Note: the PDK is modified. The flow below ran on IHP SG13G2 with a modified .lib file, in which the cells' delays, pin capacitances and power were randomly rescaled. The results are therefore not those of the original IHP SG13G2. The other PDK files (.lef, .gds, wire RC) are unchanged.

<file path="config.mk">
export PLATFORM = ihp-sg13g2
export DESIGN_NAME = uart_tx_param
export DESIGN_NICKNAME = d
export VERILOG_FILES = /design/src/rtl/uart_pkg.sv /design/src/rtl/uart_sync_fifo.sv /design/src/rtl/uart_tx_param.sv
export SDC_FILE = /design/constraint.sdc
export NUM_CORES = 1
export LEC_CHECK = 0
export BUFFER_PORTS_ARGS = -buffer_cell sg13g2_buf_1
export CAP_MARGIN = 5
export CORE_ASPECT_RATIO = 1.25
export CORE_MARGIN = 20
export CORE_UTILIZATION = 40
export CTS_BUF_LIST = sg13g2_buf_4 sg13g2_buf_8 sg13g2_buf_16
export DETAILED_ROUTE_END_ITERATION = 7
export GPL_TIMING_DRIVEN = 0
export LIB_FILES = /design/modified/sg13g2_stdcell_typ_1p20V_25C.lib
export PLACE_DENSITY_LB_ADDON = 0.15
export SLEW_MARGIN = 15
export SYNTH_ARGS = -nofsm -noshare
export SYNTH_HDL_FRONTEND = slang
export SYNTH_SLANG_ARGS = --single-unit
</file>
<file path="constraint.sdc">
create_clock -name clk -period 2.2 [get_ports clk]
set_input_delay 0.11 -clock clk [delete_from_list [all_inputs] [get_ports clk]]
set_output_delay 0.11 -clock clk [all_outputs]
set_load 0.01 [all_outputs]
</file>
<file path="src/rtl/uart_pkg.sv">
// -----------------------------------------------------------------------------
// uart_pkg
// Shared definitions for the parameterised UART transmitter.
//
// Contents
//   ST_*          : transmitter FSM state encodings (3-bit constants)
//   START_LVL     : line level of the start bit (0)
//   STOP_LVL      : line level of stop bits and of the idle line (1)
//   frame_cfg_t   : per-frame framing options captured when a frame starts
//   parity_bit()  : parity of a zero-extended data word (even or odd)
// -----------------------------------------------------------------------------
package uart_pkg;

  // FSM state encodings
  localparam logic [2:0] ST_IDLE   = 3'd0;
  localparam logic [2:0] ST_START  = 3'd1;
  localparam logic [2:0] ST_DATA   = 3'd2;
  localparam logic [2:0] ST_PARITY = 3'd3;
  localparam logic [2:0] ST_STOP   = 3'd4;

  // Frame-field line levels
  localparam logic START_LVL = 1'b0;
  localparam logic STOP_LVL  = 1'b1;

  // Framing options frozen for the duration of one frame
  typedef struct packed {
    logic parity_en;
    logic parity_odd;
    logic two_stop;
  } frame_cfg_t;

  // Data words narrower than 8 bits are zero-extended by the caller, so the
  // extra zero bits do not disturb the XOR reduction.
  function automatic logic parity_bit(input logic [7:0] data, input logic odd);
    return (^data) ^ odd;
  endfunction

endpackage

</file>
<file path="src/rtl/uart_sync_fifo.sv">
// -----------------------------------------------------------------------------
// uart_sync_fifo
// Single-clock FIFO holding words waiting to be serialised.
// Storage is a plain array written on push and read through a register on
// pop, so pop_data is valid from the cycle after the pop and stays stable
// until the next pop.
//
// Parameters
//   WIDTH : word width
//   DEPTH : number of entries, power of two, >= 2
//
// Ports
//   clk       in   clock
//   rst       in   synchronous active-high reset (empties the FIFO)
//   push      in   write request; ignored while full
//   push_data in   word to write
//   pop       in   read request; ignored while empty
//   pop_data  out  word read by the most recent pop (registered)
//   full      out  count == DEPTH
//   empty     out  count == 0
//   count     out  number of words held
// -----------------------------------------------------------------------------
module uart_sync_fifo #(
  parameter int WIDTH = 8,
  parameter int DEPTH = 16
) (
  input  logic                     clk,
  input  logic                     rst,
  input  logic                     push,
  input  logic [WIDTH-1:0]         push_data,
  input  logic                     pop,
  output logic [WIDTH-1:0]         pop_data,
  output logic                     full,
  output logic                     empty,
  output logic [$clog2(DEPTH):0]   count
);

  localparam int AW = $clog2(DEPTH);
  localparam logic [AW:0] DEPTH_CNT = (AW+1)'(DEPTH);

  logic [WIDTH-1:0] mem [DEPTH];
  logic [WIDTH-1:0] pop_data_reg;
  logic [AW-1:0]    wr_ptr_reg;
  logic [AW-1:0]    rd_ptr_reg;
  logic [AW:0]      count_reg;
  logic             push_ok;
  logic             pop_ok;

  assign full    = (count_reg == DEPTH_CNT);
  assign empty   = (count_reg == '0);
  assign push_ok = push && !full;
  assign pop_ok  = pop && !empty;

  // Storage and registered read port kept free of reset so the array maps
  // onto RAM primitives.
  always_ff @(posedge clk) begin
    if (push_ok) begin
      mem[wr_ptr_reg] <= push_data;
    end
    if (pop_ok) begin
      pop_data_reg <= mem[rd_ptr_reg];
    end
  end

  always_ff @(posedge clk) begin
    if (rst) begin
      wr_ptr_reg <= '0;
      rd_ptr_reg <= '0;
      count_reg  <= '0;
    end else begin
      if (push_ok) begin
        wr_ptr_reg <= wr_ptr_reg + AW'(1);
      end
      if (pop_ok) begin
        rd_ptr_reg <= rd_ptr_reg + AW'(1);
      end
      // Simultaneous push and pop leaves the count unchanged.
      case ({push_ok, pop_ok})
        2'b10:   count_reg <= count_reg + (AW+1)'(1);
        2'b01:   count_reg <= count_reg - (AW+1)'(1);
        default: count_reg <= count_reg;
      endcase
    end
  end

  assign pop_data = pop_data_reg;
  assign count    = count_reg;

endmodule

</file>
<file path="src/rtl/uart_tx_param.sv">
// -----------------------------------------------------------------------------
// uart_tx_param
// Parameterised UART transmitter with a TX FIFO. Frames are
//   start (0) | DATA_W data bits LSB first | optional parity | 1 or 2 stops (1)
// Each bit lasts baud_div+1 clk cycles. baud_div and the framing options are
// captured when a word is popped, so changing them mid-frame only affects the
// following frame. Frames queued in the FIFO are sent back-to-back.
//
// Parameters
//   DATA_W     : data bits per frame, 5..8
//   FIFO_DEPTH : TX FIFO entries, power of two, >= 2
//   DIV_W      : width of baud_div
//
// Ports
//   clk         in   system clock
//   rst         in   synchronous active-high reset; aborts any frame
//   baud_div    in   bit period minus one, in clk cycles
//   parity_en   in   1 = append parity bit
//   parity_odd  in   1 = odd parity, 0 = even parity
//   two_stop    in   1 = two stop bits
//   tx_valid    in   write request
//   tx_data_in  in   word to send
//   tx_ready    out  FIFO can accept a word
//   tx_busy     out  frame in progress or FIFO non-empty
//   fifo_count  out  words held in the FIFO
//   uart_tx_pin out  serial line (registered)
// -----------------------------------------------------------------------------
module uart_tx_param
  import uart_pkg::*;
#(
  parameter int DATA_W     = 8,
  parameter int FIFO_DEPTH = 16,
  parameter int DIV_W      = 16
) (
  input  logic                          clk,
  input  logic                          rst,
  input  logic [DIV_W-1:0]              baud_div,
  input  logic                          parity_en,
  input  logic                          parity_odd,
  input  logic                          two_stop,
  input  logic                          tx_valid,
  input  logic [DATA_W-1:0]             tx_data_in,
  output logic                          tx_ready,
  output logic                          tx_busy,
  output logic [$clog2(FIFO_DEPTH):0]   fifo_count,
  output logic                          uart_tx_pin
);

  localparam int IDX_W = $clog2(DATA_W);
  localparam logic [IDX_W-1:0] LAST_BIT = IDX_W'(DATA_W - 1);

  // FIFO interface
  logic                  fifo_push;
  logic                  fifo_pop;
  logic                  fifo_full;
  logic                  fifo_empty;
  logic [DATA_W-1:0]     fifo_pop_data;

  // FSM and datapath state
  logic [2:0]            state_reg;
  logic [DIV_W-1:0]      baud_cnt_reg;
  logic [DIV_W-1:0]      div_reg;
  frame_cfg_t            cfg_reg;
  logic [DATA_W-1:0]     shift_reg;
  logic [IDX_W-1:0]      bit_idx_reg;
  logic                  stop_idx_reg;
  logic                  parity_reg;
  logic                  pin_reg;

  // Control strobes
  logic                  bit_done;
  logic                  last_stop;
  logic                  start_frame;

  // ---------------------------------------------------------------------------
  // TX FIFO
  // ---------------------------------------------------------------------------
  assign tx_ready  = !fifo_full;
  assign fifo_push = tx_valid && tx_ready && !rst;
  assign fifo_pop  = start_frame;

  uart_sync_fifo #(
    .WIDTH (DATA_W),
    .DEPTH (FIFO_DEPTH)
  ) u_fifo (
    .clk       (clk),
    .rst       (rst),
    .push      (fifo_push),
    .push_data (tx_data_in),
    .pop       (fifo_pop),
    .pop_data  (fifo_pop_data),
    .full      (fifo_full),
    .empty     (fifo_empty),
    .count     (fifo_count)
  );

  // ---------------------------------------------------------------------------
  // Control strobes
  // ---------------------------------------------------------------------------
  always_comb begin
    bit_done    = (baud_cnt_reg == div_reg);
    last_stop   = (state_reg == ST_STOP) && bit_done &&
                  (!cfg_reg.two_stop || stop_idx_reg);
    // A new frame starts from IDLE, or directly out of the final stop bit
    // so that queued words go out without an idle gap.
    start_frame = !fifo_empty && ((state_reg == ST_IDLE) || last_stop);
  end

  // ---------------------------------------------------------------------------
  // Shadow registers: frame timing and format frozen at the pop
  // ---------------------------------------------------------------------------
  always_ff @(posedge clk) begin
    if (rst) begin
      div_reg <= '0;
      cfg_reg <= '0;
    end else if (start_frame) begin
      div_reg            <= baud_div;
      cfg_reg.parity_en  <= parity_en;
      cfg_reg.parity_odd <= parity_odd;
      cfg_reg.two_stop   <= two_stop;
    end
  end

  // ---------------------------------------------------------------------------
  // Bit-period counter, restarted at every bit boundary
  // ---------------------------------------------------------------------------
  always_ff @(posedge clk) begin
    if (rst) begin
      baud_cnt_reg <= '0;
    end else if (state_reg == ST_IDLE || bit_done) begin
      baud_cnt_reg <= '0;
    end else begin
      baud_cnt_reg <= baud_cnt_reg + DIV_W'(1);
    end
  end

  // ---------------------------------------------------------------------------
  // Frame FSM; the line level is registered alongside the state so that
  // uart_tx_pin changes on the same edge as the state does.
  // ---------------------------------------------------------------------------
  always_ff @(posedge clk) begin
    if (rst) begin
      state_reg    <= ST_IDLE;
      pin_reg      <= STOP_LVL;
      shift_reg    <= '0;
      bit_idx_reg  <= '0;
      stop_idx_reg <= 1'b0;
      parity_reg   <= 1'b0;
    end else begin
      case (state_reg)
        ST_IDLE: begin
          pin_reg <= STOP_LVL;
          if (start_frame) begin
            state_reg <= ST_START;
            pin_reg   <= START_LVL;
          end
        end

        ST_START: begin
          // The popped word has been on fifo_pop_data since the first
          // START cycle; load it as the start bit ends.
          if (bit_done) begin
            state_reg   <= ST_DATA;
            shift_reg   <= fifo_pop_data;
            pin_reg     <= fifo_pop_data[0];
            bit_idx_reg <= '0;
            parity_reg  <= parity_bit(8'(fifo_pop_data), cfg_reg.parity_odd);
          end
        end

        ST_DATA: begin
          if (bit_done) begin
            if (bit_idx_reg == LAST_BIT) begin
              if (cfg_reg.parity_en) begin
                state_reg <= ST_PARITY;
                pin_reg   <= parity_reg;
              end else begin
                state_reg    <= ST_STOP;
                pin_reg      <= STOP_LVL;
                stop_idx_reg <= 1'b0;
              end
            end else begin
              bit_idx_reg <= bit_idx_reg + IDX_W'(1);
              shift_reg   <= {1'b0, shift_reg[DATA_W-1:1]};
              pin_reg     <= shift_reg[1];
            end
          end
        end

        ST_PARITY: begin
          if (bit_done) begin
            state_reg    <= ST_STOP;
            pin_reg      <= STOP_LVL;
            stop_idx_reg <= 1'b0;
          end
        end

        ST_STOP: begin
          if (last_stop) begin
            if (start_frame) begin
              state_reg <= ST_START;
              pin_reg   <= START_LVL;
            end else begin
              state_reg <= ST_IDLE;
              pin_reg   <= STOP_LVL;
            end
          end else if (bit_done) begin
            // First of two stop bits finished; line stays high.
            stop_idx_reg <= 1'b1;
          end
        end

        default: begin
          state_reg <= ST_IDLE;
          pin_reg   <= STOP_LVL;
        end
      endcase
    end
  end

  assign uart_tx_pin = pin_reg;
  assign tx_busy     = (state_reg != ST_IDLE) || (fifo_count != '0);

endmodule

</file>
<file path="ihp-sg13g2_excerpts/config.mk">
# From ihp-sg13g2/config.mk (excerpt)
# A value set with ?= is a default, which the design's own settings replace.
export DONT_USE_CELLS += \
sg13g2_lgcp_1 \
sg13g2_sighold \
sg13g2_slgcp_1 \
sg13g2_dfrbp_2
export CORE_MARGIN ?= 17.5
export PLACE_DENSITY ?= 0.65
export MIN_ROUTING_LAYER    ?= Metal2
export MAX_ROUTING_LAYER    ?= Metal5
</file>
<file path="ihp-sg13g2_excerpts/tech.lef">
# From ihp-sg13g2/lef/sg13g2_tech.lef (excerpt)
LAYER Metal2
  TYPE ROUTING ;
  DIRECTION VERTICAL ;
  PITCH 0.48 ;
  WIDTH 0.20 ;
END Metal2
LAYER Metal3
  TYPE ROUTING ;
  DIRECTION HORIZONTAL ;
  PITCH 0.42 ;
  WIDTH 0.20 ;
END Metal3
LAYER Metal4
  TYPE ROUTING ;
  DIRECTION VERTICAL ;
  PITCH 0.48 ;
  WIDTH 0.20 ;
END Metal4
LAYER Metal5
  TYPE ROUTING ;
  DIRECTION HORIZONTAL ;
  PITCH 0.42 ;
  WIDTH 0.20 ;
END Metal5
# From ihp-sg13g2/lef/sg13g2_stdcell.lef (excerpt)
SITE CoreSite
  CLASS CORE ;
  SIZE 0.48 BY 3.78 ;
END CoreSite
</file>
<file path="ihp-sg13g2_excerpts/setRC.tcl">
# From ihp-sg13g2/setRC.tcl (excerpt)
# kohm/um and pF/um, for estimates until the routed wires are extracted.
set_layer_rc -layer Metal2 -resistance 2.53519E-03 -capacitance 1.69121E-04
set_layer_rc -layer Metal3 -resistance 1.54329E-03 -capacitance 1.82832E-04
set_layer_rc -layer Metal4 -resistance 6.31424E-04 -capacitance 1.66454E-04
set_layer_rc -layer Metal5 -resistance 6.84051E-04 -capacitance 8.57431E-05
set_wire_rc -signal -resistance 2.07259E-03 -capacitance 1.73072E-04
set_wire_rc -clock -resistance 2.48603E-03 -capacitance 1.44812E-04
</file>
<file path="ihp-sg13g2_excerpts/modified/cells.lib">
/* modified .lib: these are not the original PDK's values */
/* An excerpt, not the whole library; the values are the modified ones that the flow read. Cells:
   for some kinds of gate, the type with the most instances after synthesis of the first run. Some
   cells of the worst setup path after layout of the first run are included. Delay tables are given
   for some arcs of that path, cut to the rows and columns near its slews and loads. Of an arc's
   conditions, only those that set its delay on the path are kept. Further tables are examples, with
   their first few index points only. Everything else is left out. */
/* /design/modified/sg13g2_stdcell_typ_1p20V_25C.lib (modified) */
library (sg13g2_stdcell_typ_1p20V_25C) {
  delay_model : table_lookup;
  capacitive_load_unit (1,pf);
  leakage_power_unit : "1pW";
  time_unit : "1ns";
  voltage_unit : "1V";
  input_threshold_pct_fall : 50;
  input_threshold_pct_rise : 50;
  nom_voltage : 1.2;
  output_threshold_pct_fall : 50;
  output_threshold_pct_rise : 50;
  slew_lower_threshold_pct_fall : 20;
  slew_lower_threshold_pct_rise : 20;
  slew_upper_threshold_pct_fall : 80;
  slew_upper_threshold_pct_rise : 80;
  power_lut_template (POWER_7x7ds1) {
    variable_1 : input_transition_time;
    variable_2 : total_output_net_capacitance;
  }
  lu_table_template (TIMING_DELAY_7x7ds1) {
    variable_1 : input_net_transition;
    variable_2 : total_output_net_capacitance;
  }
  power_lut_template (passive_POWER_7x1ds1) {
    variable_1 : input_transition_time;
  }
  cell (sg13g2_a21o_2) {
    area : 14.5152;
    pin (X) {
      direction : "output";
      function : "((A1*A2)+B1)";
      timing () {
        related_pin : "A1";
        timing_sense : positive_unate;
        timing_type : combinational;
        when : "!B1";
        cell_rise (TIMING_DELAY_7x7ds1) {
          index_1 ("0.0186, 0.0966, 0.174");
          index_2 ("0.001, 0.0468, 0.078");
          values ( \
            "0.0760082, 0.144093, 0.182948", \
            "0.10913, 0.177733, 0.216545", \
            "0.133126, 0.202991, 0.241922" \
          );
        }
      }
    }
    pin (A1) {
      direction : "input";
      capacitance : 0.00284076;
      rise_capacitance : 0.00280735;
      fall_capacitance : 0.00287417;
    }
    pin (A2) {
      direction : "input";
      capacitance : 0.00283453;
      rise_capacitance : 0.00286106;
      fall_capacitance : 0.002808;
    }
    pin (B1) {
      direction : "input";
      capacitance : 0.00269356;
      rise_capacitance : 0.00273936;
      fall_capacitance : 0.00264775;
    }
  }
  cell (sg13g2_a21oi_1) {
    area : 9.072;
    cell_leakage_power : 137.372;
    pin (Y) {
      direction : "output";
      function : "!((A1*A2)+B1)";
    }
    pin (A1) {
      direction : "input";
      capacitance : 0.00295364;
      rise_capacitance : 0.0029262;
      fall_capacitance : 0.00298108;
    }
    pin (A2) {
      direction : "input";
      capacitance : 0.0029885;
      rise_capacitance : 0.0030339;
      fall_capacitance : 0.0029431;
    }
    pin (B1) {
      direction : "input";
      capacitance : 0.00282072;
      rise_capacitance : 0.00288982;
      fall_capacitance : 0.00275163;
    }
  }
  cell (sg13g2_and2_1) {
    area : 9.072;
    cell_leakage_power : 137.61;
    pin (X) {
      direction : "output";
      function : "(A*B)";
    }
    pin (A) {
      direction : "input";
      capacitance : 0.00282224;
      rise_capacitance : 0.00282425;
      fall_capacitance : 0.00282022;
    }
    pin (B) {
      direction : "input";
      capacitance : 0.00281509;
      rise_capacitance : 0.00287434;
      fall_capacitance : 0.00275584;
    }
  }
  cell (sg13g2_and4_1) {
    area : 14.5152;
    pin (X) {
      direction : "output";
      function : "(A*B*C*D)";
      timing () {
        related_pin : "D";
        timing_sense : positive_unate;
        timing_type : combinational;
        cell_rise (TIMING_DELAY_7x7ds1) {
          index_1 ("0.174, 0.3294");
          index_2 ("0.001, 0.0234, 0.039");
          values ( \
            "0.24271, 0.351424, 0.409976", \
            "0.283422, 0.395634, 0.455214" \
          );
        }
      }
    }
    pin (A) {
      direction : "input";
      capacitance : 0.00263044;
      rise_capacitance : 0.0026156;
      fall_capacitance : 0.00264529;
    }
    pin (B) {
      direction : "input";
      capacitance : 0.00277033;
      rise_capacitance : 0.00280859;
      fall_capacitance : 0.00273205;
    }
    pin (C) {
      direction : "input";
      capacitance : 0.00276522;
      rise_capacitance : 0.00281382;
      fall_capacitance : 0.00271663;
    }
    pin (D) {
      direction : "input";
      capacitance : 0.00277406;
      rise_capacitance : 0.00283313;
      fall_capacitance : 0.00271497;
    }
  }
  cell (sg13g2_buf_1) {
    area : 7.2576;
    cell_leakage_power : 130.174;
    pin (X) {
      direction : "output";
      function : "A";
    }
    pin (A) {
      direction : "input";
      capacitance : 0.00205968;
      rise_capacitance : 0.00208638;
      fall_capacitance : 0.00203299;
    }
  }
  cell (sg13g2_buf_8) {
    area : 23.5872;
    pin (X) {
      direction : "output";
      function : "A";
      timing () {
        related_pin : "A";
        timing_sense : positive_unate;
        timing_type : combinational;
        cell_rise (TIMING_DELAY_7x7ds1) {
          index_1 ("0.0186, 0.0966");
          index_2 ("0.001, 0.1872");
          values ( \
            "0.0614574, 0.141582", \
            "0.103046, 0.184465" \
          );
        }
      }
    }
    pin (A) {
      direction : "input";
      capacitance : 0.00779486;
      rise_capacitance : 0.00792505;
      fall_capacitance : 0.00766468;
    }
  }
  cell (sg13g2_dfrbpq_1) {
    area : 48.9888;
    cell_leakage_power : 367.572;
    pin (Q) {
      direction : "output";
      function : "IQ";
      timing () {
        related_pin : "CLK";
        timing_sense : non_unate;
        timing_type : rising_edge;
        cell_fall (TIMING_DELAY_7x7ds1) {
          index_1 ("0.0186, 0.0966, 0.174");
          index_2 ("0.001, 0.0234, 0.039");
          values ( \
            "0.242227, 0.328315, 0.382658", \
            "0.301274, 0.387559, 0.442117", \
            "0.340968, 0.427208, 0.481706" \
          );
        }
      }
    }
    pin (CLK) {
      direction : "input";
      capacitance : 0.00290816;
      rise_capacitance : 0.00311782;
      fall_capacitance : 0.00266357;
      internal_power () {
        rise_power (passive_POWER_7x1ds1) {
          index_1 ("0.0186, 0.0966, 0.174");
          values ( \
            "0.0117096, 0.0113001, 0.0113281" \
          );
        }
      }
    }
    pin (D) {
      direction : "input";
      capacitance : 0.0014906;
      rise_capacitance : 0.00148001;
      fall_capacitance : 0.00150121;
    }
    pin (RESET_B) {
      direction : "input";
      capacitance : 0.00534099;
      rise_capacitance : 0.00535142;
      fall_capacitance : 0.0053323;
    }
    ff (IQ,IQN) {
      clear : "RESET_B'";
      clocked_on : "CLK";
      next_state : "D";
    }
  }
  cell (sg13g2_inv_1) {
    area : 5.4432;
    cell_leakage_power : 52.2927;
    pin (Y) {
      direction : "output";
      function : "!(A)";
      timing () {
        related_pin : "A";
        timing_sense : negative_unate;
        timing_type : combinational;
        cell_rise (TIMING_DELAY_7x7ds1) {
          index_1 ("0.0186, 0.0966");
          index_2 ("0.001, 0.0234, 0.039");
          values ( \
            "0.0213873, 0.0882928, 0.133262", \
            "0.0414267, 0.132474, 0.179236" \
          );
        }
      }
    }
    pin (A) {
      direction : "input";
      capacitance : 0.00275275;
      rise_capacitance : 0.00280243;
      fall_capacitance : 0.00270308;
    }
  }
  cell (sg13g2_mux2_1) {
    area : 18.144;
    cell_leakage_power : 155.194;
    pin (X) {
      direction : "output";
      function : "(!S*A0)+(S*A1)";
      timing () {
        related_pin : "S";
        timing_sense : negative_unate;
        timing_type : combinational;
        when : "(A0 * !A1)";
        cell_fall (TIMING_DELAY_7x7ds1) {
          index_1 ("0.0966, 0.174");
          index_2 ("0.001, 0.0234, 0.039");
          values ( \
            "0.161672, 0.223717, 0.257791", \
            "0.18167, 0.243604, 0.277818" \
          );
        }
      }
      internal_power () {
        related_pin : "S";
        rise_power (POWER_7x7ds1) {
          index_1 ("0.0186, 0.0966, 0.174");
          index_2 ("0.001, 0.0234, 0.039");
          values ( \
            "0.00580913, 0.00605272, 0.00607032", \
            "0.00575068, 0.00598191, 0.00601928", \
            "0.00573071, 0.00591663, 0.00595605" \
          );
        }
      }
    }
    pin (A0) {
      direction : "input";
      capacitance : 0.00239127;
      rise_capacitance : 0.00242779;
      fall_capacitance : 0.00235475;
    }
    pin (A1) {
      direction : "input";
      capacitance : 0.00248076;
      rise_capacitance : 0.00251713;
      fall_capacitance : 0.0024444;
    }
    pin (S) {
      direction : "input";
      capacitance : 0.00434327;
      rise_capacitance : 0.00438307;
      fall_capacitance : 0.00430347;
    }
  }
  cell (sg13g2_nand2_1) {
    area : 7.2576;
    cell_leakage_power : 86.1203;
    pin (Y) {
      direction : "output";
      function : "!(A*B)";
      timing () {
        related_pin : "A";
        timing_sense : negative_unate;
        timing_type : combinational;
        cell_rise (TIMING_DELAY_7x7ds1) {
          index_1 ("0.0186, 0.0966");
          index_2 ("0.001, 0.0234");
          values ( \
            "0.0229452, 0.0877289", \
            "0.0441427, 0.130808" \
          );
        }
      }
      internal_power () {
        related_pin : "B";
        rise_power (POWER_7x7ds1) {
          index_1 ("0.0186, 0.0966, 0.174");
          index_2 ("0.001, 0.0234");
          values ( \
            "0.00189897, 0.0020426", \
            "0.00175046, 0.00191008", \
            "0.00186371, 0.00185004" \
          );
        }
      }
    }
    pin (A) {
      direction : "input";
      capacitance : 0.00331882;
      rise_capacitance : 0.00336679;
      fall_capacitance : 0.00327085;
    }
    pin (B) {
      direction : "input";
      capacitance : 0.00342484;
      rise_capacitance : 0.00356043;
      fall_capacitance : 0.00328923;
    }
  }
  cell (sg13g2_nor2_1) {
    area : 7.2576;
    cell_leakage_power : 53.9003;
    pin (Y) {
      direction : "output";
      function : "!(A+B)";
    }
    pin (A) {
      direction : "input";
      capacitance : 0.00297987;
      rise_capacitance : 0.00295194;
      fall_capacitance : 0.0030078;
    }
    pin (B) {
      direction : "input";
      capacitance : 0.00286068;
      rise_capacitance : 0.00293291;
      fall_capacitance : 0.00278843;
    }
  }
  cell (sg13g2_nor4_2) {
    area : 21.7728;
    pin (Y) {
      direction : "output";
      function : "!(A+B+C+D)";
      timing () {
        related_pin : "B";
        timing_sense : negative_unate;
        timing_type : combinational;
        cell_rise (TIMING_DELAY_7x7ds1) {
          index_1 ("0.0186, 0.0966");
          index_2 ("0.001, 0.0468");
          values ( \
            "0.111722, 0.400269", \
            "0.138361, 0.428303" \
          );
        }
      }
    }
    pin (A) {
      direction : "input";
      capacitance : 0.0056437;
      rise_capacitance : 0.0055785;
      fall_capacitance : 0.00570889;
    }
    pin (B) {
      direction : "input";
      capacitance : 0.00560282;
      rise_capacitance : 0.00558581;
      fall_capacitance : 0.00561981;
    }
    pin (C) {
      direction : "input";
      capacitance : 0.00555862;
      rise_capacitance : 0.00558615;
      fall_capacitance : 0.00553109;
    }
    pin (D) {
      direction : "input";
      capacitance : 0.00542329;
      rise_capacitance : 0.00560431;
      fall_capacitance : 0.00524227;
    }
  }
  cell (sg13g2_o21ai_1) {
    area : 9.072;
    cell_leakage_power : 100.046;
    pin (Y) {
      direction : "output";
      function : "!((A1+A2)*B1)";
      timing () {
        related_pin : "A1";
        timing_sense : negative_unate;
        timing_type : combinational;
        cell_rise (TIMING_DELAY_7x7ds1) {
          index_1 ("0.0186, 0.0966, 0.174");
          index_2 ("0.001, 0.0234");
          values ( \
            "0.0561469, 0.187847", \
            "0.0800926, 0.215067", \
            "0.0956626, 0.238363" \
          );
        }
      }
    }
    pin (A1) {
      direction : "input";
      capacitance : 0.00296696;
      rise_capacitance : 0.00304848;
      fall_capacitance : 0.00288545;
    }
    pin (A2) {
      direction : "input";
      capacitance : 0.00293973;
      rise_capacitance : 0.00310424;
      fall_capacitance : 0.00277522;
    }
    pin (B1) {
      direction : "input";
      capacitance : 0.00282447;
      rise_capacitance : 0.00290367;
      fall_capacitance : 0.00274528;
    }
  }
  cell (sg13g2_or2_1) {
    area : 9.072;
    cell_leakage_power : 89.6181;
    pin (X) {
      direction : "output";
      function : "(A+B)";
      timing () {
        related_pin : "A";
        timing_sense : positive_unate;
        timing_type : combinational;
        cell_rise (TIMING_DELAY_7x7ds1) {
          index_1 ("0.0186, 0.0966");
          index_2 ("0.001, 0.0234, 0.039");
          values ( \
            "0.077786, 0.168831, 0.228768", \
            "0.129072, 0.220839, 0.280849" \
          );
        }
      }
    }
    pin (A) {
      direction : "input";
      capacitance : 0.00246875;
      rise_capacitance : 0.0024593;
      fall_capacitance : 0.00247819;
    }
    pin (B) {
      direction : "input";
      capacitance : 0.00229712;
      rise_capacitance : 0.00234896;
      fall_capacitance : 0.00224527;
    }
  }
  cell (sg13g2_tiehi) {
    area : 7.2576;
    cell_leakage_power : 54.5821;
    pin (L_HI) {
      direction : "output";
      function : "1";
    }
  }
  cell (sg13g2_xor2_1) {
    area : 14.5152;
    cell_leakage_power : 116.435;
    pin (X) {
      direction : "output";
      function : "(A^B)";
      timing () {
        related_pin : "B";
        timing_sense : positive_unate;
        timing_type : combinational;
        when : "!A";
        cell_fall (TIMING_DELAY_7x7ds1) {
          index_1 ("0.0186, 0.0966, 0.174");
          index_2 ("0.001, 0.0234");
          values ( \
            "0.0850127, 0.14897", \
            "0.117787, 0.183261", \
            "0.140105, 0.207226" \
          );
        }
      }
    }
    pin (A) {
      direction : "input";
      capacitance : 0.00666451;
      rise_capacitance : 0.00674383;
      fall_capacitance : 0.00658518;
    }
    pin (B) {
      direction : "input";
      capacitance : 0.00595731;
      rise_capacitance : 0.00605145;
      fall_capacitance : 0.00586316;
    }
  }
}
</file>
# results with the modified .lib
-- Cells and area after synthesis of the first run, for the excerpt's cell types
- instances and area (cell type ; number ; total area (µm²)):
    dfrbpq_1 ; 200 ; 9797.8
    mux2_1 ; 150 ; 2721.6
    nand2_1 ; 58 ; 420.9
    nor2_1 ; 51 ; 370.1
    buf_1 ; 39 ; 283.0
    a21oi_1 ; 34 ; 308.4
    xor2_1 ; 29 ; 420.9
    o21ai_1 ; 15 ; 136.1
    inv_1 ; 13 ; 70.8
    and2_1 ; 9 ; 81.6
    buf_8 ; 7 ; 165.1
    nor4_2 ; 6 ; 130.6
    and4_1 ; 5 ; 72.6
    or2_1 ; 4 ; 36.3
    a21o_2 ; 1 ; 14.5
    tiehi ; 1 ; 7.3
    other types (21) ; 168 ; 2975.5
    total ; 790 ; 18013.2

-- Worst setup path after layout of the first run, arc by arc
Loads are pin plus wire capacitance. Wire resistance can move a delay away from a plain table lookup.
- kind: register -> register
- launch clock arrival: 0.4030 ns
- arc by arc (cell type ; timing arc ; transitions ; wire delay to the input (ns) ; input slew (ns) ; load (pF) ; arc delay (ns) ; arrival at the output (ns)):
    dfrbpq_1 ; CLK -> Q ; rise -> fall ; 0.0000 ; 0.0331 ; 0.0160 ; 0.3109 ; 0.7138
    buf_16 ; A -> X ; fall -> fall ; 0.0001 ; 0.0896 ; 0.0391 ; 0.1140 ; 0.8280
    xor2_1 ; B -> X ; fall -> fall ; 0.0007 ; 0.0279 ; 0.0080 ; 0.1088 ; 0.9375
    nor4_2 ; B -> Y ; fall -> rise ; 0.0001 ; 0.0737 ; 0.0143 ; 0.2146 ; 1.1522
    and4_1 ; D -> X ; rise -> rise ; 0.0002 ; 0.1886 ; 0.0055 ; 0.2682 ; 1.4207
    buf_4 ; A -> X ; rise -> rise ; 0.0000 ; 0.0656 ; 0.0260 ; 0.1280 ; 1.5487
    buf_4 ; A -> X ; rise -> rise ; 0.0005 ; 0.0472 ; 0.0554 ; 0.1430 ; 1.6921
    a21o_2 ; A1 -> X ; rise -> rise ; 0.0008 ; 0.0772 ; 0.0085 ; 0.1121 ; 1.8050
    buf_8 ; A -> X ; rise -> rise ; 0.0000 ; 0.0323 ; 0.0160 ; 0.0752 ; 1.8803
    buf_2 ; A -> X ; rise -> rise ; 0.0000 ; 0.0242 ; 0.0193 ; 0.0952 ; 1.9756
    buf_2 ; A -> X ; rise -> rise ; 0.0002 ; 0.0541 ; 0.0514 ; 0.1649 ; 2.1406
    mux2_1 ; S -> X ; rise -> fall ; 0.0008 ; 0.1224 ; 0.0030 ; 0.1739 ; 2.3153
- arrival: 2.3153 ns
- required time: 2.4206 ns
- setup slack: 0.1053 ns

# results with the modified .lib
==> flow_summary_export.csv, run 1 <==
group,metric,value,unit
status,outcome,"finished with violations",
status,violations,"fanout limit",
timing,finalCritPeriodShare,95.2,%
placement,gp_congestion,0.466,
clock_tree,clkLatencyLatePin,0.40,ns
worst_setup_path,cp.arrival,2.32,ns
worst_setup_path,worst-path-max-fanout,8,
worst_setup_path,cp-start-kind,"flip-flop",
synthesis,yosysWarnings,1,
run,maxCapViolations,0,
placement,place_hpwl,23.8,mm
power_and_ir_drop,seq_power_share,51.6,%
synthesis,yosysSeqAreaShare,54.4,%
route,wl_per_cell,28.7,um
finish,layout-drive-gt1-share,10.0,%
die,nWellTaps,0,
finish,seqCellArea,9800,um^2
timing,drv_fanout,1,
power_and_ir_drop,p_comb_share,23.9,%
global_routing,antenna_found_initial,0,
worst_setup_path,worstPathRequired,2.42,ns
route,remaining_drc_errors,0,
synthesis,netlist.area_leader.share,54.4,%
route,vias,6353,
finish,multi_input_area,7360,um^2
clock_tree,clockRootBuffer,"buf_8",
route,ant_nets,0,
die,io_pins,38,
synthesis,yosys.area.top_type,"dfrbpq_1",
route,drtPass1Iterations,4,
die,die_h,277,um
clock_tree,cts_tree,"done",
global_routing,grt_use_total,6.89,%
timing,tightest_slew,0.444,ns
clock_tree,cts_max_path_buffers,3,
finish,largest_register_ffs,128,
placement,place_ws,-0.186,ns
synthesis,syn-cell-area,18000,um^2
global_routing,grt_pass1_vias,6817,
worst_setup_path,reg2reg_from,"baud_cnt_reg[0]",
finish,final_common_cell,"tiehi",
worst_setup_path,critPathKind,"flip-flop to flip-flop",
die,rows,62,
synthesis,ys_ff_latch,200,
route,wl_metal4,633,um
die,die_area,63700,um^2
min_path,min_path_type,"primary input to flip-flop",
finish,syn2layout_area_growth,21.8,%
placement,io_buffer_count,29,
power_and_ir_drop,internal_power,0.00923,W
timing,slew_viol_final,0,
finish,final_cell_mix,"tiehi (200), dfrbpq_1 (199), mux2_1 (150)",
timing,hold_viol,0,
min_path,min-delay-start,"tx_data_in[3]",
route,viasPerCell,5.59,
finish,nNetsFinal,1161,
timing,skew,0.00804,ns
power_and_ir_drop,switchingPower,0.00288,W
synthesis,syn_area_per_cell,22.8,um^2
die,initial_core_util,40.5,%
finish,n_fill_cell,2428,
synthesis,synth_cell_types,37,
clock_tree,htree_levels,5,
route,drtIter0Drc,237,
power_and_ir_drop,p_sw_share,23.8,%
die,core_area,44400,um^2
finish,n_antenna_cell,0,
synthesis,ys.flop_type,"dfrbpq_1",
global_routing,grt_max_degree,17,
route,wl_metal2,18.1,mm
timing,fmax,0.477,GHz
power_and_ir_drop,clkPwrFrac,24.5,%
power_and_ir_drop,ir_worst_vdd,10.4,mV
route,wl,32.7,mm
power_and_ir_drop,powerDensity,552,nW/um^2
die,die_w,230,um
worst_setup_path,cp-startpoint,"baud_cnt_reg[0]",
synthesis,yosys-top-cells-area,"dfrbpq_1 (54%), mux2_1 (15%), mux4_1 (8.5%)",
timing,relSlewSlack,82.3,%
timing,fin_ws,0.105,ns
timing,setup_tns,0,ns
clock_tree,numCtsBuffers,49,
worst_setup_path,cp-end-kind,"flip-flop",
global_routing,grt_pass1_wl,49.1,mm
timing,setup_violations,0,
route,metal3_length,14.0,mm
synthesis,syn_inst,790,
clock_tree,cts.sinks,200,
timing,rsz0062_at_grt,"false",
clock_tree,clk_pin_slew_worst_paths,0.03,ns
global_routing,overflow,0,
power_and_ir_drop,p_leak,1440,nW
timing,period_minus_slack,2.09,ns
-- synth_stat cells, types with 2 or more instances --
library cell and count:
nor3_1 15, nor4_2 6, mux2_1 150, nor2_2 3, a21o_1 2, buf_8 7
buf_1 39, nand4_1 6, nor2b_1 17, buf_4 5, a22oi_1 3, or2_1 4
o21ai_1 15, nand3b_1 3, inv_1 13, and2_1 9, a221oi_1 4, nand2_2 8
nand3_1 11, mux4_1 40, buf_2 19, xnor2_1 16, or3_1 2, buf_16 2
and4_1 5, nor4_1 3, nand2b_1 6, dfrbpq_1 200, nand2_1 58, a21oi_1 34
xor2_1 29, nor2_1 51
-- final timing paths --
kind	to	slack [ns]	cells after the start
min reg2reg	shift_reg[7]	0.42	2
max	u_fifo.pop_data[5]	0.11	11
max reg2reg	u_fifo.pop_data[5]	0.11	11
min	u_fifo.mem[7][3]	0.03	2
-- per-stage QoR --
stage,util (%),instance area [um^2],cells,hold slack (ns),total power [W]
after floorplan,-,19500,989,0.233,0.00827
after global placement,44.3,19700,1018,0.302,0.00897
after detailed placement,44.9,19900,1054,0.306,0.00914
after CTS,49.2,21900,1134,0.00353,0.0122
after global routing,49.4,21900,1137,0.0117,0.0127
final,49.4,21900,1137,0.0318,0.0121
-- critical path, cell delays in order, from the launching register on --
cell      delay (ns)
dfrbpq_1        0.31
buf_16          0.11
xor2_1          0.11
nor4_2          0.21
and4_1          0.27
buf_4           0.13
buf_4           0.14
a21o_2          0.11
buf_8           0.08
buf_2           0.10
buf_2           0.16
mux2_1          0.17
-- layer usage --
layer	up-vias	part of all wire, %	GRT usage, %
Metal3	62	43	10.9
Metal1	3466	-	-
Metal5	-	0	0
Metal4	0	1.9	0.115
Metal2	2825	55	17.1
-- power by group through the flow --
stage	combinational, W	sequential [W]	clock, W
after floorplan	0.00203	0.00624	0
after global placement	0.00266	0.00631	0
after detailed placement	0.00282	0.00631	0
after CTS	0.00288	0.00626	0.00302
after global routing	0.00321	0.00629	0.00317
final	0.00289	0.00625	0.00297
-- logic make-up (layout without fill, tap and decap cells) --
family / after synthesis / in the layout / share of synthesized area, %
AOI/OAI and AO/OA: 60 / 60 / 3.27
muxes: 190 / 190 / 23.6
buffers and inverters: 85 / 233 / 4.74
other: 1 / 200 / 0.0403
and+or+nand+nor: 209 / 209 / 10.4
DFF: 200 / 200 / 54.4
xor gates and xnor gates: 45 / 45 / 3.63
-- timing repair --
item,CTS,global route
cloned,0,0
pin swaps,0,0
hold buffers,23,1
hold endpoints to repair,41,2
setup buffers,0,2
setup endpoints to repair,29,39
resized for setup,8,8
-- cell type report --
class / count / area share [%]
Buffer: 72 / 3.57
Clock buffer: 49 / 6.86
Clock inverter: 8 / 0.199
Inverter: 13 / 0.323
Multi-Input combinational cell: 504 / 33.6
Sequential cell: 200 / 44.7
Tie cell: 200 / 6.62
Timing Repair Buffer: 91 / 4.19
(Power assumes the default switching activity.)
==> run 2: changes to the inputs <==
CORE_UTILIZATION = 23   (was 40)
# results with the modified .lib
==> run 2 against run 1 <==
Effect of this change:
- highest routed layer unchanged
- die area is 61% higher
- global-route usage down 2.1 points
- non-clock buffer count fell by 3
- flip-flop and latch count unchanged
- routed wire length grew 12%
- critical path type unchanged
- total power is 9.8% higher
- the run still ends with fanout limit unresolved
- critical path depth up 1
- setup slack improved by 0.052 ns
- via count about the same
- clock-buffer cell count unchanged
- clock skew decreased by 0.0034 ns
==> flow_summary_export.csv, run 2 (synthesized netlist as in run 1, its figures left out) <==
group,metric,value,unit
timing,slew_viol_final,0,
finish,seqCellArea,9800,um^2
worst_setup_path,cp-startpoint,"baud_cnt_reg[1]",
global_routing,globalRoutemetal2Util,11.5,%
global_routing,antenna_found_initial,0,
power_and_ir_drop,ir_worst_vdd,32.6,mV
worst_setup_path,cp-start-kind,"flip-flop",
worst_setup_path,critPathKind,"flip-flop to flip-flop",
finish,n_fill_cell,5086,
timing,hold_viol,0,
placement,place_hpwl,26.7,mm
worst_setup_path,worst-path-max-fanout,8,
die,io_pins,38,
die,die_h,353,um
finish,finalNonFillerCells,1134,
power_and_ir_drop,internal_power,0.0102,W
placement,io_buffer_count,29,
timing,skew,0.00462,ns
global_routing,grt_use_total,4.84,%
global_routing,grt_pass1_vias,7014,
power_and_ir_drop,powerDensity,588,nW/um^2
power_and_ir_drop,p_leak,3340,nW
global_routing,grtUsagemetal3,8.07,%
finish,layout-drive-gt1-share,10.6,%
timing,finalCritPeriodShare,92.9,%
finish,final_common_cell,"tiehi",
min_path,min-delay-start,"tx_data_in[6]",
worst_setup_path,reg2reg_from,"baud_cnt_reg[1]",
placement,dp_cells,1054,
power_and_ir_drop,clkPwrFrac,30.8,%
worst_setup_path,cp-end-kind,"flip-flop",
finish,final_cell_mix,"tiehi (200), dfrbpq_1 (197), mux2_1 (150)",
worst_setup_path,worstPathRequired,2.31,ns
finish,largest_register_ffs,128,
clock_tree,numCtsBuffers,49,
global_routing,grt_max_degree,17,
clock_tree,clockRootBuffer,"buf_16",
global_routing,grt_util_metal4,0.0745,%
route,viasPerCell,5.61,
clock_tree,cts_tree,"done",
clock_tree,htree_levels,5,
timing,drv_fanout,1,
timing,rsz0062_at_grt,"false",
finish,multi_input_area,7370,um^2
status,violations,"fanout limit",
global_routing,overflow,0,
die,nWellTaps,0,
route,ant_nets,0,
timing,tightest_slew,0.463,ns
finish,syn2layout_area_growth,25.5,%
timing,fmax,0.489,GHz
die,core_area,77500,um^2
power_and_ir_drop,p_sw_share,23.4,%
route,vias,6357,
clock_tree,clkLatencyLatePin,0.32,ns
die,die_w,290,um
timing,relSlewSlack,81.5,%
route,wl,36.6,mm
route,wl_per_cell,32.2,um
status,outcome,"finished with violations",
route,remaining_drc_errors,0,
placement,gp_congestion,0.465,
route,drtPass1Iterations,4,
power_and_ir_drop,switchingPower,0.00310,W
clock_tree,clk_pin_slew_worst_paths,0.03,ns
timing,setup_violations,0,
die,initial_core_util,23.2,%
global_routing,grt_pass1_wl,54.5,mm
run,maxCapViolations,0,
clock_tree,cts_max_path_buffers,3,
timing,period_minus_slack,2.04,ns
global_routing,grt_busiest_layer,"Metal2",
die,rows,82,
route,drtIter0Drc,217,
die,die_area,102000,um^2
finish,nNetsFinal,1158,
finish,n_antenna_cell,0,
power_and_ir_drop,p_comb_share,22.1,%
clock_tree,cts.sinks,200,
power_and_ir_drop,seq_power_share,47.1,%
min_path,min_path_type,"primary input to flip-flop",
worst_setup_path,cp.arrival,2.16,ns
timing,hold_ws,0.103,ns
run 2: per-stage QoR:
step / setup TNS (ns) / util, % / power, W / instance area [um^2] / setup slack (ns)
floorplan: 0 / - / 0.00827 / 19500 / 0.354
global placement: 0 / 25.4 / 0.00907 / 19700 / 0.0949
detailed placement: -10.30 / 25.7 / 0.00921 / 19900 / -0.428
CTS: 0 / 29.1 / 0.0134 / 22600 / 0.0197
global route: 0 / 29.2 / 0.0140 / 22600 / 0.00742
finish: 0 / 29.2 / 0.0133 / 22600 / 0.157
run 2: area by class of cell:
class,count,area share [%]
buffer,72,3.47
sequential,200,43.3
timing repair buffer,88,3.84
multi-input combinational,504,32.6
clock inverter,8,0.193
inverter,13,0.313
clock buffer,49,9.83
tie,200,6.42
run 2: critical path, cell delays in order (launching register included):
cell and delay (ns):
dfrbpq_1 0.30, buf_16 0.11, xor2_1 0.12, nor4_2 0.15, and4_1 0.28, buf_4 0.13
buf_4 0.13, a21o_2 0.11, buf_8 0.08, buf_2 0.12, buf_4 0.16, nand2_1 0.08
a21oi_1 0.06
run 2: power groups by stage:
stage | Clock [W] | Sequential [W] | Combinational (W)
after floorplan | 0 | 0.00624 | 0.00203
after detailed placement | 0 | 0.00631 | 0.00289
final | 0.00409 | 0.00626 | 0.00294
after CTS | 0.00419 | 0.00627 | 0.00299
after global placement | 0 | 0.00631 | 0.00276
after global routing | 0.00435 | 0.00631 | 0.00331
run 2: what timing repair did:
action / 4_1_cts / 5_1_grt
gates resized for setup: 17 / 7
hold buffers: 19 / 0
setup buffers: 0 / 4
gates cloned: 0 / 0
endpoints found under the hold margin: 19 / 0
endpoints found under the setup margin: 45 / 53
pin swaps: 4 / 6
run 2: worst paths after layout:
path	endpoint	slack (ns)	cells after the start
max	div_reg[0]	0.16	12
min	u_fifo.mem[7][6]	0.10	2
max reg2reg	div_reg[0]	0.16	12
min reg2reg	shift_reg[7]	0.42	2
run 2: routing by layer:
| layer | vias to the layer above | wire length (um) | share of wire [%] |
|---|---|---|---|
| Metal5 | - | 0 | 0 |
| Metal4 | 0 | 350 | 0.96 |
| Metal3 | 43 | 16500 | 45 |
| Metal2 | 2859 | 19700 | 54 |
| Metal1 | 3455 | - | - |
